===== config.mk =====
export PLATFORM = ihp-sg13g2
export DESIGN_NAME = weight_stream_loader
export DESIGN_NICKNAME = d
export VERILOG_FILES = /design/src/rtl/weight_stream_loader.sv
export SDC_FILE = /design/constraint.sdc
export NUM_CORES = 1
export LEC_CHECK = 0
export BUFFER_PORTS_ARGS = -buffer_cell sg13g2_buf_4
export CAP_MARGIN = 25
export CELL_PAD_IN_SITES_DETAIL_PLACEMENT = 0
export CELL_PAD_IN_SITES_GLOBAL_PLACEMENT = 1
export CORE_MARGIN = 20
export CORE_UTILIZATION = 40
export DETAILED_ROUTE_END_ITERATION = 10
export PLACE_DENSITY = 0.92
export SETUP_SLACK_MARGIN = 0.3
export SLEW_MARGIN = 10
export SYNTH_ARGS = -nofsm -noshare
export SYNTH_HDL_FRONTEND = slang
export SYNTH_SLANG_ARGS = --single-unit

===== constraint.sdc =====
create_clock -name clk -period 1.5 [get_ports clk]
set_input_delay 0.3 -clock clk [delete_from_list [all_inputs] [get_ports clk]]
set_output_delay 0.3 -clock clk [all_outputs]
set_load 0.1 [all_outputs]

===== src/rtl/weight_stream_loader.sv =====
// weight_stream_loader
//   AXI4-Lite write master that drains a 16-bit weight stream into consecutive
//   word addresses (base_addr + 4*i). Each weight is one single-beat write.
//   It reports busy, a one-cycle done pulse, a sticky err_code and words_done.
//
// Optional feature: define WSL_READBACK_VERIFY_EN to read every word back after
//   an OKAY write response and compare it with the weight that was written.
//   When the macro is undefined, the AR/R channel outputs are tied to 0.
//
// Ports
//   clk, rst_n                 clock, asynchronous active-low reset
//   start, base_addr, count    load request; sampled only while idle
//   busy, done, err_code       status (err: 00 ok, 01 bresp, 10 verify, 11 config)
//   words_done                 weights written (and verified) in the current load
//   s_wdata/s_valid/s_ready    weight stream input
//   m_axi_aw*/w*/b*            AXI4-Lite write channels
//   m_axi_ar*/r*               AXI4-Lite read channels (used only for verify)
module weight_stream_loader #(
  parameter int NUM_SYNAPSES = 219,
  parameter int CNT_W        = $clog2(NUM_SYNAPSES + 1)
) (
  input  logic             clk,
  input  logic             rst_n,
  input  logic             start,
  input  logic [31:0]      base_addr,
  input  logic [CNT_W-1:0] count,
  output logic             busy,
  output logic             done,
  output logic [1:0]       err_code,
  output logic [CNT_W-1:0] words_done,
  input  logic [15:0]      s_wdata,
  input  logic             s_valid,
  output logic             s_ready,
  output logic [31:0]      m_axi_awaddr,
  output logic             m_axi_awvalid,
  input  logic             m_axi_awready,
  output logic [31:0]      m_axi_wdata,
  output logic [3:0]       m_axi_wstrb,
  output logic             m_axi_wvalid,
  input  logic             m_axi_wready,
  input  logic [1:0]       m_axi_bresp,
  input  logic             m_axi_bvalid,
  output logic             m_axi_bready,
  output logic [31:0]      m_axi_araddr,
  output logic             m_axi_arvalid,
  input  logic             m_axi_arready,
  input  logic [31:0]      m_axi_rdata,
  input  logic [1:0]       m_axi_rresp,
  input  logic             m_axi_rvalid,
  output logic             m_axi_rready
);

  typedef enum logic [2:0] {
    S_IDLE, S_FETCH, S_WRITE, S_RESP, S_RD_ADDR, S_RD_DATA, S_FINISH
  } state_t;

  state_t           state, state_nxt;
  logic [31:0]      base_lat;
  logic [CNT_W-1:0] cnt_lat;
  logic [CNT_W:0]   wd_inc;
  logic             last;
  logic             cfg_bad;
  logic             aw_ok, w_ok;

  assign cfg_bad = (count > CNT_W'(NUM_SYNAPSES)) || (base_addr[1:0] != 2'b00);
  // one extra bit so words_done+1 never wraps in the compare
  assign wd_inc  = {1'b0, words_done} + {{CNT_W{1'b0}}, 1'b1};
  assign last    = wd_inc >= {1'b0, cnt_lat};
  // a channel is finished once its valid is low or is being accepted now
  assign aw_ok   = !m_axi_awvalid || m_axi_awready;
  assign w_ok    = !m_axi_wvalid  || m_axi_wready;

  assign busy        = (state != S_IDLE) && (state != S_FINISH);
  assign done        = (state == S_FINISH);
  assign s_ready     = (state == S_FETCH);
  assign m_axi_wstrb = 4'b0011;

`ifdef WSL_READBACK_VERIFY_EN
  logic [15:0] weight;
  logic        rd_bad;
  logic        unused_ok;
  assign rd_bad    = (m_axi_rresp != 2'b00) || (m_axi_rdata[15:0] != weight);
  assign unused_ok = ^m_axi_rdata[31:16];
`else
  logic unused_ok;
  assign unused_ok     = ^{m_axi_arready, m_axi_rdata, m_axi_rresp, m_axi_rvalid};
  assign m_axi_araddr  = 32'h0;
  assign m_axi_arvalid = 1'b0;
  assign m_axi_rready  = 1'b0;
`endif

  always_ff @(posedge clk or negedge rst_n) begin
    if (!rst_n) state <= S_IDLE;
    else        state <= state_nxt;
  end

  always_comb begin
    state_nxt = state;
    case (state)
      S_IDLE:  if (start) state_nxt = (count == '0 || cfg_bad) ? S_FINISH : S_FETCH;
      S_FETCH: if (s_valid) state_nxt = S_WRITE;
      S_WRITE: if (aw_ok && w_ok) state_nxt = S_RESP;
      S_RESP: begin
        if (m_axi_bvalid) begin
          if (m_axi_bresp != 2'b00) state_nxt = S_FINISH;
`ifdef WSL_READBACK_VERIFY_EN
          else                      state_nxt = S_RD_ADDR;
`else
          else                      state_nxt = last ? S_FINISH : S_FETCH;
`endif
        end
      end
`ifdef WSL_READBACK_VERIFY_EN
      S_RD_ADDR: if (m_axi_arready) state_nxt = S_RD_DATA;
      S_RD_DATA: begin
        if (m_axi_rvalid) state_nxt = (rd_bad || last) ? S_FINISH : S_FETCH;
      end
`endif
      S_FINISH: state_nxt = S_IDLE;
      default:  state_nxt = S_IDLE;
    endcase
  end

  always_ff @(posedge clk or negedge rst_n) begin
    if (!rst_n) begin
      base_lat      <= '0;
      cnt_lat       <= '0;
      err_code      <= 2'b00;
      words_done    <= '0;
      m_axi_awaddr  <= '0;
      m_axi_awvalid <= 1'b0;
      m_axi_wdata   <= '0;
      m_axi_wvalid  <= 1'b0;
      m_axi_bready  <= 1'b0;
`ifdef WSL_READBACK_VERIFY_EN
      weight        <= '0;
      m_axi_araddr  <= '0;
      m_axi_arvalid <= 1'b0;
      m_axi_rready  <= 1'b0;
`endif
    end else begin
      case (state)
        S_IDLE: begin
          if (start) begin
            err_code   <= cfg_bad ? 2'b11 : 2'b00;
            words_done <= '0;
            base_lat   <= base_addr;
            cnt_lat    <= count;
          end
        end
        S_FETCH: begin
          if (s_valid) begin
            m_axi_awaddr  <= base_lat + {{(30-CNT_W){1'b0}}, words_done, 2'b00};
            m_axi_wdata   <= {16'h0, s_wdata};
            m_axi_awvalid <= 1'b1;
            m_axi_wvalid  <= 1'b1;
`ifdef WSL_READBACK_VERIFY_EN
            weight        <= s_wdata;
`endif
          end
        end
        S_WRITE: begin
          if (m_axi_awready) m_axi_awvalid <= 1'b0;
          if (m_axi_wready)  m_axi_wvalid  <= 1'b0;
          if (aw_ok && w_ok) m_axi_bready  <= 1'b1;
        end
        S_RESP: begin
          if (m_axi_bvalid) begin
            m_axi_bready <= 1'b0;
            if (m_axi_bresp != 2'b00) err_code <= 2'b01;
            else begin
`ifdef WSL_READBACK_VERIFY_EN
              m_axi_araddr  <= m_axi_awaddr;
              m_axi_arvalid <= 1'b1;
`else
              words_done    <= wd_inc[CNT_W-1:0];
`endif
            end
          end
        end
`ifdef WSL_READBACK_VERIFY_EN
        S_RD_ADDR: begin
          if (m_axi_arready) begin
            m_axi_arvalid <= 1'b0;
            m_axi_rready  <= 1'b1;
          end
        end
        S_RD_DATA: begin
          if (m_axi_rvalid) begin
            m_axi_rready <= 1'b0;
            if (rd_bad) err_code   <= 2'b10;
            else        words_done <= wd_inc[CNT_W-1:0];
          end
        end
`endif
        default: ;
      endcase
    end
  end

endmodule


Yosys cells after proc, flatten, opt, wreduce, memory -nomap -nowiden

Index checks and enable logic that the tools add are counted.

Bits in registers: 104
Output and inout bits: 118
Word-level logic and storage cells: 76

Add/sub/neg operators: 2
Magnitude comparators: 2
Eq/ne operators: 13
Muxes and demuxes: 25
Reductions and logical operators: 24

Operator list:

| cell                  | number |
|---|---|
| $add A32 B10 Y32      | 1 |
| $mux W8               | 3 |
| $mux W3               | 7 |
| $ne A2 B2 Y1 const B  | 8 |
| $pmux W8 S2           | 1 |
| $pmux W3 S4           | 1 |
| $reduce_and A4 Y1     | 3 |
| $reduce_bool A2 Y1    | 5 |
| $add A8 B1 Y9 const B | 1 |
| $ge A9 B8 Y1          | 1 |
| $reduce_and A3 Y1     | 3 |
| $gt A8 B8 Y1 const B  | 1 |
| $logic_not A8 Y1      | 1 |
| $mux W2               | 4 |
| $eq A3 B2 Y1 const B  | 2 |
| $pmux W1 S2           | 3 |
| $mux W1               | 5 |
| $logic_or A1 B1 Y1    | 4 |
| $pmux W2 S2           | 1 |
| $reduce_and A2 Y1     | 2 |
| $eq A3 B1 Y1 const B  | 1 |
| $eq A3 B3 Y1 const B  | 1 |
| $logic_not A3 Y1      | 1 |
| $ne A3 B3 Y1 const B  | 1 |
| other kinds (3)       | 5 |

Depth between registers and ports, before layout

Gate-level depths: netlist of run 1.

Depth in word-level cells: 6
Gate-level depth with buffers: 9
Mapped depth without buffers: 7

Least setup slack after synthesis of run 1

No wires, ideal clock.

Path type: reg-to-reg
Start: register state[2]
End: register m_axi_awaddr[20]
Arrival time: 1731 ps
Path slack: -360 ps
Stages on the path, launching flop included: 9
Path buffers: 4
Clock period less this slack: 1860 ps
Cell sequence: dfrbpq_1 buf_2 or2_1 nor2_1 nand2_1 buf_2 buf_8 dlygate4sd2_1 o21ai_1

Word-level cells in the longest chain between the ends: 2

RTL lines:

| what                        | RTL line | RTL |
|---|---|---|
| start, declared             | 57       | `state_t state, state_nxt;` |
| start signal, assigned      | 94       | `else state <= state_nxt;` |
| $eq A3 B1 Y1                | n/a      |  |
| via s_ready                 | 33       | `output logic s_ready,` |
| $reduce_and A2 Y1 (no line) | n/a      |  |
| end signal, assigned        | 153      | `m_axi_awaddr <= base_lat + {{(30-CNT_W){1'b0}}, words_done, 2'b00};` |
| end, declared               | 34       | `output logic [31:0] m_axi_awaddr,` |

The timed path passes the listed nets, and every way through them passes these cells.
A chain may end at the register's enable or synchronous reset.

Worst setup path in the final report of run 1

Start: register words_done[5]
End: register m_axi_awaddr[7]

Word-level cells in the longest chain between the ends: 1

RTL lines:

| what                   | RTL line | RTL |
|---|---|---|
| start, declared        | 30       | `output logic [CNT_W-1:0] words_done,` |
| start signal, assigned | 176      | `words_done <= wd_inc[CNT_W-1:0];` |
| $add A32 B10 Y32       | 153      |  |

No other way between the ends.

==> out/qor.txt, run 1 <==
Status: complete, but fails checks
Failing checks: fanout limit, setup timing
Initial Util: 41.6%
Die height: 201 microns
I/O Pins: 219
Syn Std Cell Area: 0.0104 sq mm
Static Leak: 791 nW
Worst R2R End: m_axi_awaddr[7]$_DFFE_PN0P_
Die ar.: 0.0404 sq mm
Layout Nets: 964
Setup crit start: words_done[5]$_DFFE_PN0P_
Crit-path max FO: 2
Antenna diodes: 0
Wirelength per Cell: 27.0 microns
Global-route wire length before repair: 35.3 mm
Worst vdd ir: 6.61 mV
YS warnings: 1
Worst Clk Skew: 0.00508 ns
Internal Power: 9.70 mW
CP required: 1.68 ns
Final setup fails: 1
RSZ-0062 raised after global routing: true
Max Cap Violations: 0
DP Worst Slack: -0.0197 ns
Hold-fix buffers, CTS: 0
Combinational share of power: 43.8%
Drt pass-1 iters: 4
Pwr Density: 1050 mW/mm^2
Clk pin slew, worst setup/hold paths: 0.03 ns
# Taps: 0
Root Driver: buf_8
Util after Layout: 58.3%
Share of cells above drive strength 1: 30.6%
Crit path cell chain: xor2_1 -> buf_1 -> buf_1 -> buf_1 -> buf_1 -> buf_1 -> buf_1 -> buf_1 -> buf_1 -> buf_1 -> buf_1 -> buf_1 -> buf_1 -> buf_1 -> xor2_1 -> o21ai_1
Setup crit end: m_axi_awaddr[7]$_DFFE_PN0P_
Post-synth cell types: 41
CP max stage delay: 0.19 ns
FF-to-FF Start: words_done[5]$_DFFE_PN0P_
Most common cell on crit path: buf_1
Post-route ant nets: 0
Iter 0 DRT Violations: 259
F_max: 666 MHz
Final Cycle Share: 100%
Measured slew at the worst slew-check pin: 0.250 ns
Half-perimeter wire length after placement: 17.6 mm
Longest Clk Path Bufs: 2
Post-placement cell area: 0.0124 sq mm
Final hold vios: 0
H-tree levels: 4
Seq cells post-synth: 104
Die Span X: 201 microns
Clk sink count: 104
DRC viols: 0
Initial antenna violation count: 0
GR Overflow Total: 0
Final wirelength: 23.6 mm
CTS tree: done
Design area: 0.0145 sq mm
Vias: 4,938
Total GRT Usage: 7.62%
Sw power: 5.60 mW
Worst Hold Class: in -> reg
Fin crit period: 1.50 ns
Register-to-Register Path Depth: 16
Switching Share: 36.6%
Sequential share of the synthesized area: 49.1%
RePlAce Congestion: 0.591
Pin count of the biggest net entering global routing: 17
Core Box Area: 0.0249 sq mm
Slew headroom: 90.0%
Clk pwr share: 16.4%
P&R area growth vs syn: 40.2%
Final slew viol count: 0
Critical path capture point type: flip-flop
Setup ws final: -0.00137 ns
Site Rows: 41
Area taken by flip-flops and latches: 0.00513 sq mm
Vias in the first global route: 5,078
Number of buffers created by CTS: 17
Sequential fraction of design power: 39.8%
Fill count: 1,229
CP Launch Type: flip-flop
Worst R2R Setup Slack: -0.001 ns
Setup CP Type: reg -> reg
Critical Path AT: 1.68 ns
Port buffer count: 128
Min Hold Slack: 0.168 ns
Post-synthesis cell count: 595
Detail-routed via count per cell: 5.64
Avg Cell Area, Syn: 17.4 sq um
Worst-skew pair later-pin latency: 0.29 ns
Slowest cell on the critical path: dfrbpq_2
Max-fanout violation count: 1
Area taken by multi-input logic gates: 0.00436 sq mm
Most used DFF post-synth: dfrbpq_1
synth_stat cells, types with 3 or more instances:
cell type	count	area share (%)
dfrbpq_1	104	49
nand2_1	71	5.0
buf_1	65	4.5
o21ai_1	60	5.2
mux2_1	51	8.9
xnor2_1	23	3.2
nor2_1	21	1.5
inv_1	20	1.0
a21o_1	17	2.1
a21oi_1	17	1.5
xor2_1	15	2.1
nand3_1	14	1.2
buf_2	12	1.0
buf_8	10	2.3
and2_1	9	0.79
nand2b_1	9	0.79
nor3_1	8	0.70
nand4_1	7	0.73
a221oi_1	6	0.84
nor4_2	6	1.3
buf_4	5	0.70
nor2b_1	5	0.44
nor4_1	5	0.52
or2_1	5	0.44
a22oi_1	4	0.42
and3_1	3	0.37
or3_1	3	0.37
sequential cells by signal, summed over array words and instances, names as in the netlist:
signal,count
m_axi_wdata,16
state,3
err_code,2
base_lat,32
m_axi_awaddr,32
m_axi_awvalid,1
m_axi_bready,1
words_done,8
m_axi_wvalid,1
cnt_lat,8
timing repair:
action | CTS | global route
endpoints found under the hold margin | 0 | 0
pin swaps | 52 | 57
endpoints found under the setup margin | 90 | 103
gates resized for setup | 39 | 53
setup buffers | 66 | 28
worst min path at each step:
stage / start / endpoint / slack [ns] / cells past startpoint
after global routing: base_addr[21] / base_lat[21]$_DFFE_PN0P_ / 0.16 / 3
final: base_addr[21] / base_lat[21]$_DFFE_PN0P_ / 0.17 / 3
after global placement: m_axi_awaddr[17]$_DFFE_PN0P_ / m_axi_awaddr[17]$_DFFE_PN0P_ / 0.27 / 2
after detailed placement: m_axi_awaddr[8]$_DFFE_PN0P_ / m_axi_awaddr[8]$_DFFE_PN0P_ / 0.28 / 2
after floorplan: cnt_lat[5]$_DFFE_PN0P_ / cnt_lat[5]$_DFFE_PN0P_ / 0.29 / 2
after CTS: base_addr[21] / base_lat[21]$_DFFE_PN0P_ / 0.15 / 3
cells by family after synthesis:
kind of cell | count (synthesis) | share of synthesized area [%]
and+or+nand+nor | 178 | 15.6
AOI/OAI and AO/OA | 107 | 10.5
muxes | 52 | 9.11
buffers and inverters | 114 | 10.2
DFF | 104 | 49.1
xor gates and xnor gates | 38 | 5.32
other | 2 | 0.140
cell type report:
| class | instances | share of cell area (%) |
|---|---|---|
| multi-input cells | 375 | 30.0 |
| clock buffers | 24 | 5.50 |
| repair buffers | 291 | 25.4 |
| flip-flops and latches | 104 | 35.3 |
| tie cells | 54 | 2.70 |
| clock inverters | 8 | 0.300 |
| inverters | 20 | 0.849 |
routing by layer:
layer	up-vias	GRT usage (%)	routed length, microns
Metal5	-	0	0
Metal4	0	0.166	724
Metal3	129	12.3	10700
Metal2	2258	18.8	12200
Metal1	2551	-	-
critical path, delay by kind of cell (launching register included):
kind                   cells  cell delay [ns]
XOR/XNOR                   2             0.24
buffers and inverters     13             0.90
flip-flops                 1             0.19
AO/OA/AOI/OAI              1             0.06
power by group through the flow:
stage                     Clock [mW]  Sequential [mW]  Combinational [mW]
after floorplan                    0             8.09                2.45
after global placement             0             6.05                5.90
after detailed placement           0             6.11                5.97
after CTS                       2.54             6.08                6.33
after global routing            2.65             6.19                7.07
final                           2.50             6.09                6.71
layout by cell type (no fill, tap or decap), drive strengths merged:
cell type / n
buf: 315
dfrbpq: 104
nand2: 73
o21ai: 60
tielo: 52
mux2: 52
inv: 28
xnor2: 23
nor2: 23
a21o: 19
a21oi: 18
xor2: 15
nand3: 14
nor4: 11
nor3: 10
nand2b: 9
and2: 9
nand4: 7
a221oi: 6
or2: 5
nor2b: 5
a22oi: 4
and3: 3
or3: 3
and4: 3
nand3b: 2
tiehi: 2
or4: 1
metrics by stage:
stage	std cells	total power, mW	setup TNS, ns
2_1_floorplan	647	10.5	-0.253
3_3_place_gp	750	11.9	0
3_5_place_dp	750	12.1	-0.0197
4_1_cts	848	15.0	0
5_1_grt	876	15.9	-0.261
6_report	876	15.3	-0.00137
No activity file was read; power rests on OpenSTA's default activity.
==> run 2: changes to the inputs <==
Settings changed: CORE_UTILIZATION 40 to 30, PLACE_DENSITY 0.92 to 0.74, REMOVE_ABC_BUFFERS from default to 1.
==> out/qor.txt, run 2 (same netlist as run 1, synthesis figures left out) <==
Sum Neg Setup Slack: 0 ns
Max-fanout violation count: 1
Worst vdd ir: 17.2 mV
Pin count of the biggest net entering global routing: 17
Final wirelength: 22.2 mm
Setup ws final: 0.0728 ns
Clk pin slew, worst setup/hold paths: 0.03 ns
Port buffer count: 128
Wirelength per Cell: 26.6 microns
Largest regs: base_lat (32), m_axi_awaddr (32), m_axi_wdata (16)
# Taps: 0
Vias: 4,498
Die height: 226 microns
Power Total: 14.7 mW
Worst Clk Skew: 0.00552 ns
Die ar.: 0.0511 sq mm
Final setup fails: 0
Half-perimeter wire length after placement: 17.5 mm
Setup CP Type: reg -> reg
Layout Nets: 931
Number of buffers created by CTS: 17
Worst Hold Class: in -> reg
P&R area growth vs syn: 34.6%
Sw power: 5.41 mW
GR Overflow Total: 0
Slew headroom: 89.6%
RePlAce Congestion: 0.545
Share of cells above drive strength 1: 30.0%
Die Span X: 226 microns
Final hold vios: 0
Failing checks: fanout limit
Critical Path AT: 1.61 ns
Switching Share: 36.7%
Initial antenna violation count: 0
Core Box Area: 0.0337 sq mm
Commonest cells after routing, fill and taps aside: 130 x buf_4, 85 x buf_1, 84 x dfrbpq_1
Static Leak: 1330 nW
Worst-skew pair later-pin latency: 0.30 ns
Crit-path max FO: 6
Antenna diodes: 0
Critical path capture point type: flip-flop
Post-route ant nets: 0
Global-route wire length before repair: 33.4 mm
CP Launch Type: flip-flop
Root Driver: buf_8
DRC viols: 0
CP required: 1.68 ns
Max Cap Violations: 0
Total GRT Usage: 5.79%
Vias in the first global route: 4,849
RSZ-0062 raised after global routing: true
Clk sink count: 104
Final Cycle Share: 95.1%
Status: complete, but fails checks
Final slew viol count: 0
Sequential fraction of design power: 41.2%
H-tree levels: 4
Pwr Density: 1060 mW/mm^2
Measured slew at the worst slew-check pin: 0.260 ns
Fin crit period: 1.43 ns
I/O Pins: 219
Commonest non-fill, non-tap cell in the layout: buf_4
DP Worst Slack: 0.0440 ns
F_max: 701 MHz
CTS tree: done
Initial Util: 30.8%
Drt pass-1 iters: 4
Site Rows: 48
Combinational share of power: 42.1%
Clk pwr share: 16.7%
Longest Clk Path Bufs: 2
Iter 0 DRT Violations: 131
Util after Layout: 41.4%
Internal Power: 9.33 mW
Detail-routed via count per cell: 5.38
## run 2: path summary, 6_finish.rpt
kind                                           endpoint  cells after the start                    startpoint  slack [ns]
min reg2reg                m_axi_awaddr[16]$_DFFE_PN0P_                      2  m_axi_awaddr[16]$_DFFE_PN0P_        0.28
min                            base_lat[27]$_DFFE_PN0P_                      3                 base_addr[27]        0.16
max                                state[2]$_DFFE_PN0P_                      9     words_done[1]$_DFFE_PN0P_        0.07
max reg2reg                        state[2]$_DFFE_PN0P_                      9     words_done[1]$_DFFE_PN0P_        0.07
max in group asynchronous   m_axi_wdata[12]$_DFFE_PN0P_                      3                         rst_n        0.77
min in group asynchronous      base_lat[23]$_DFFE_PN0P_                      2                         rst_n        0.32
## run 2: per-stage QoR
step | hold slack [ns] | instance area, sq um | std cells
after floorplan | 0.294 | 9800 | 553
after global placement | 0.275 | 12500 | 764
after detailed placement | 0.279 | 12500 | 764
after CTS | 0.131 | 13800 | 820
after global routing | 0.144 | 14000 | 836
final | 0.160 | 14000 | 836
## run 2: power groups by stage
stage                     Sequential (mW)  Clock (mW)  Combinational, mW
after floorplan                      8.16           0               2.22
after global placement               6.07           0               5.91
after detailed placement             6.09           0               5.94
after CTS                            6.07        2.54               6.18
after global routing                 6.19        2.64               6.57
final                                6.07        2.46               6.21
## run 2: metal layers
layer	track usage, %	share of wire (%)	up-vias	routed length (microns)
Metal1	-	-	2466	-
Metal4	0	1.2	0	263
Metal2	13.3	52	1990	11500
Metal5	0	0	-	0
Metal3	10.2	47	42	10500
## run 2: what timing repair did
action,in CTS,in global routing
pin swaps,37,19
hold buffers,0,0
resized for setup,55,18
endpoints found under the setup margin,103,107
setup buffers,31,16
## run 2: cell type report
type / count / area (sq um)
inverter: 20 / 116
fill: 2096 / 19700
tie: 54 / 392
sequential: 104 / 5130
clock inverter: 8 / 43.5
timing repair buffer: 258 / 3210
multi-input combinational: 375 / 4320
clock buffer: 17 / 749
## run 2: critical path: stages, from the launching register on
cell and delay (ns):
dfrbpq_2 0.20, buf_1 0.08, nor2b_1 0.07, a221oi_1 0.13
or3_1 0.16, a221oi_1 0.24, nor4_2 0.08, a221oi_1 0.19
buf_1 0.12, nor3_2 0.03
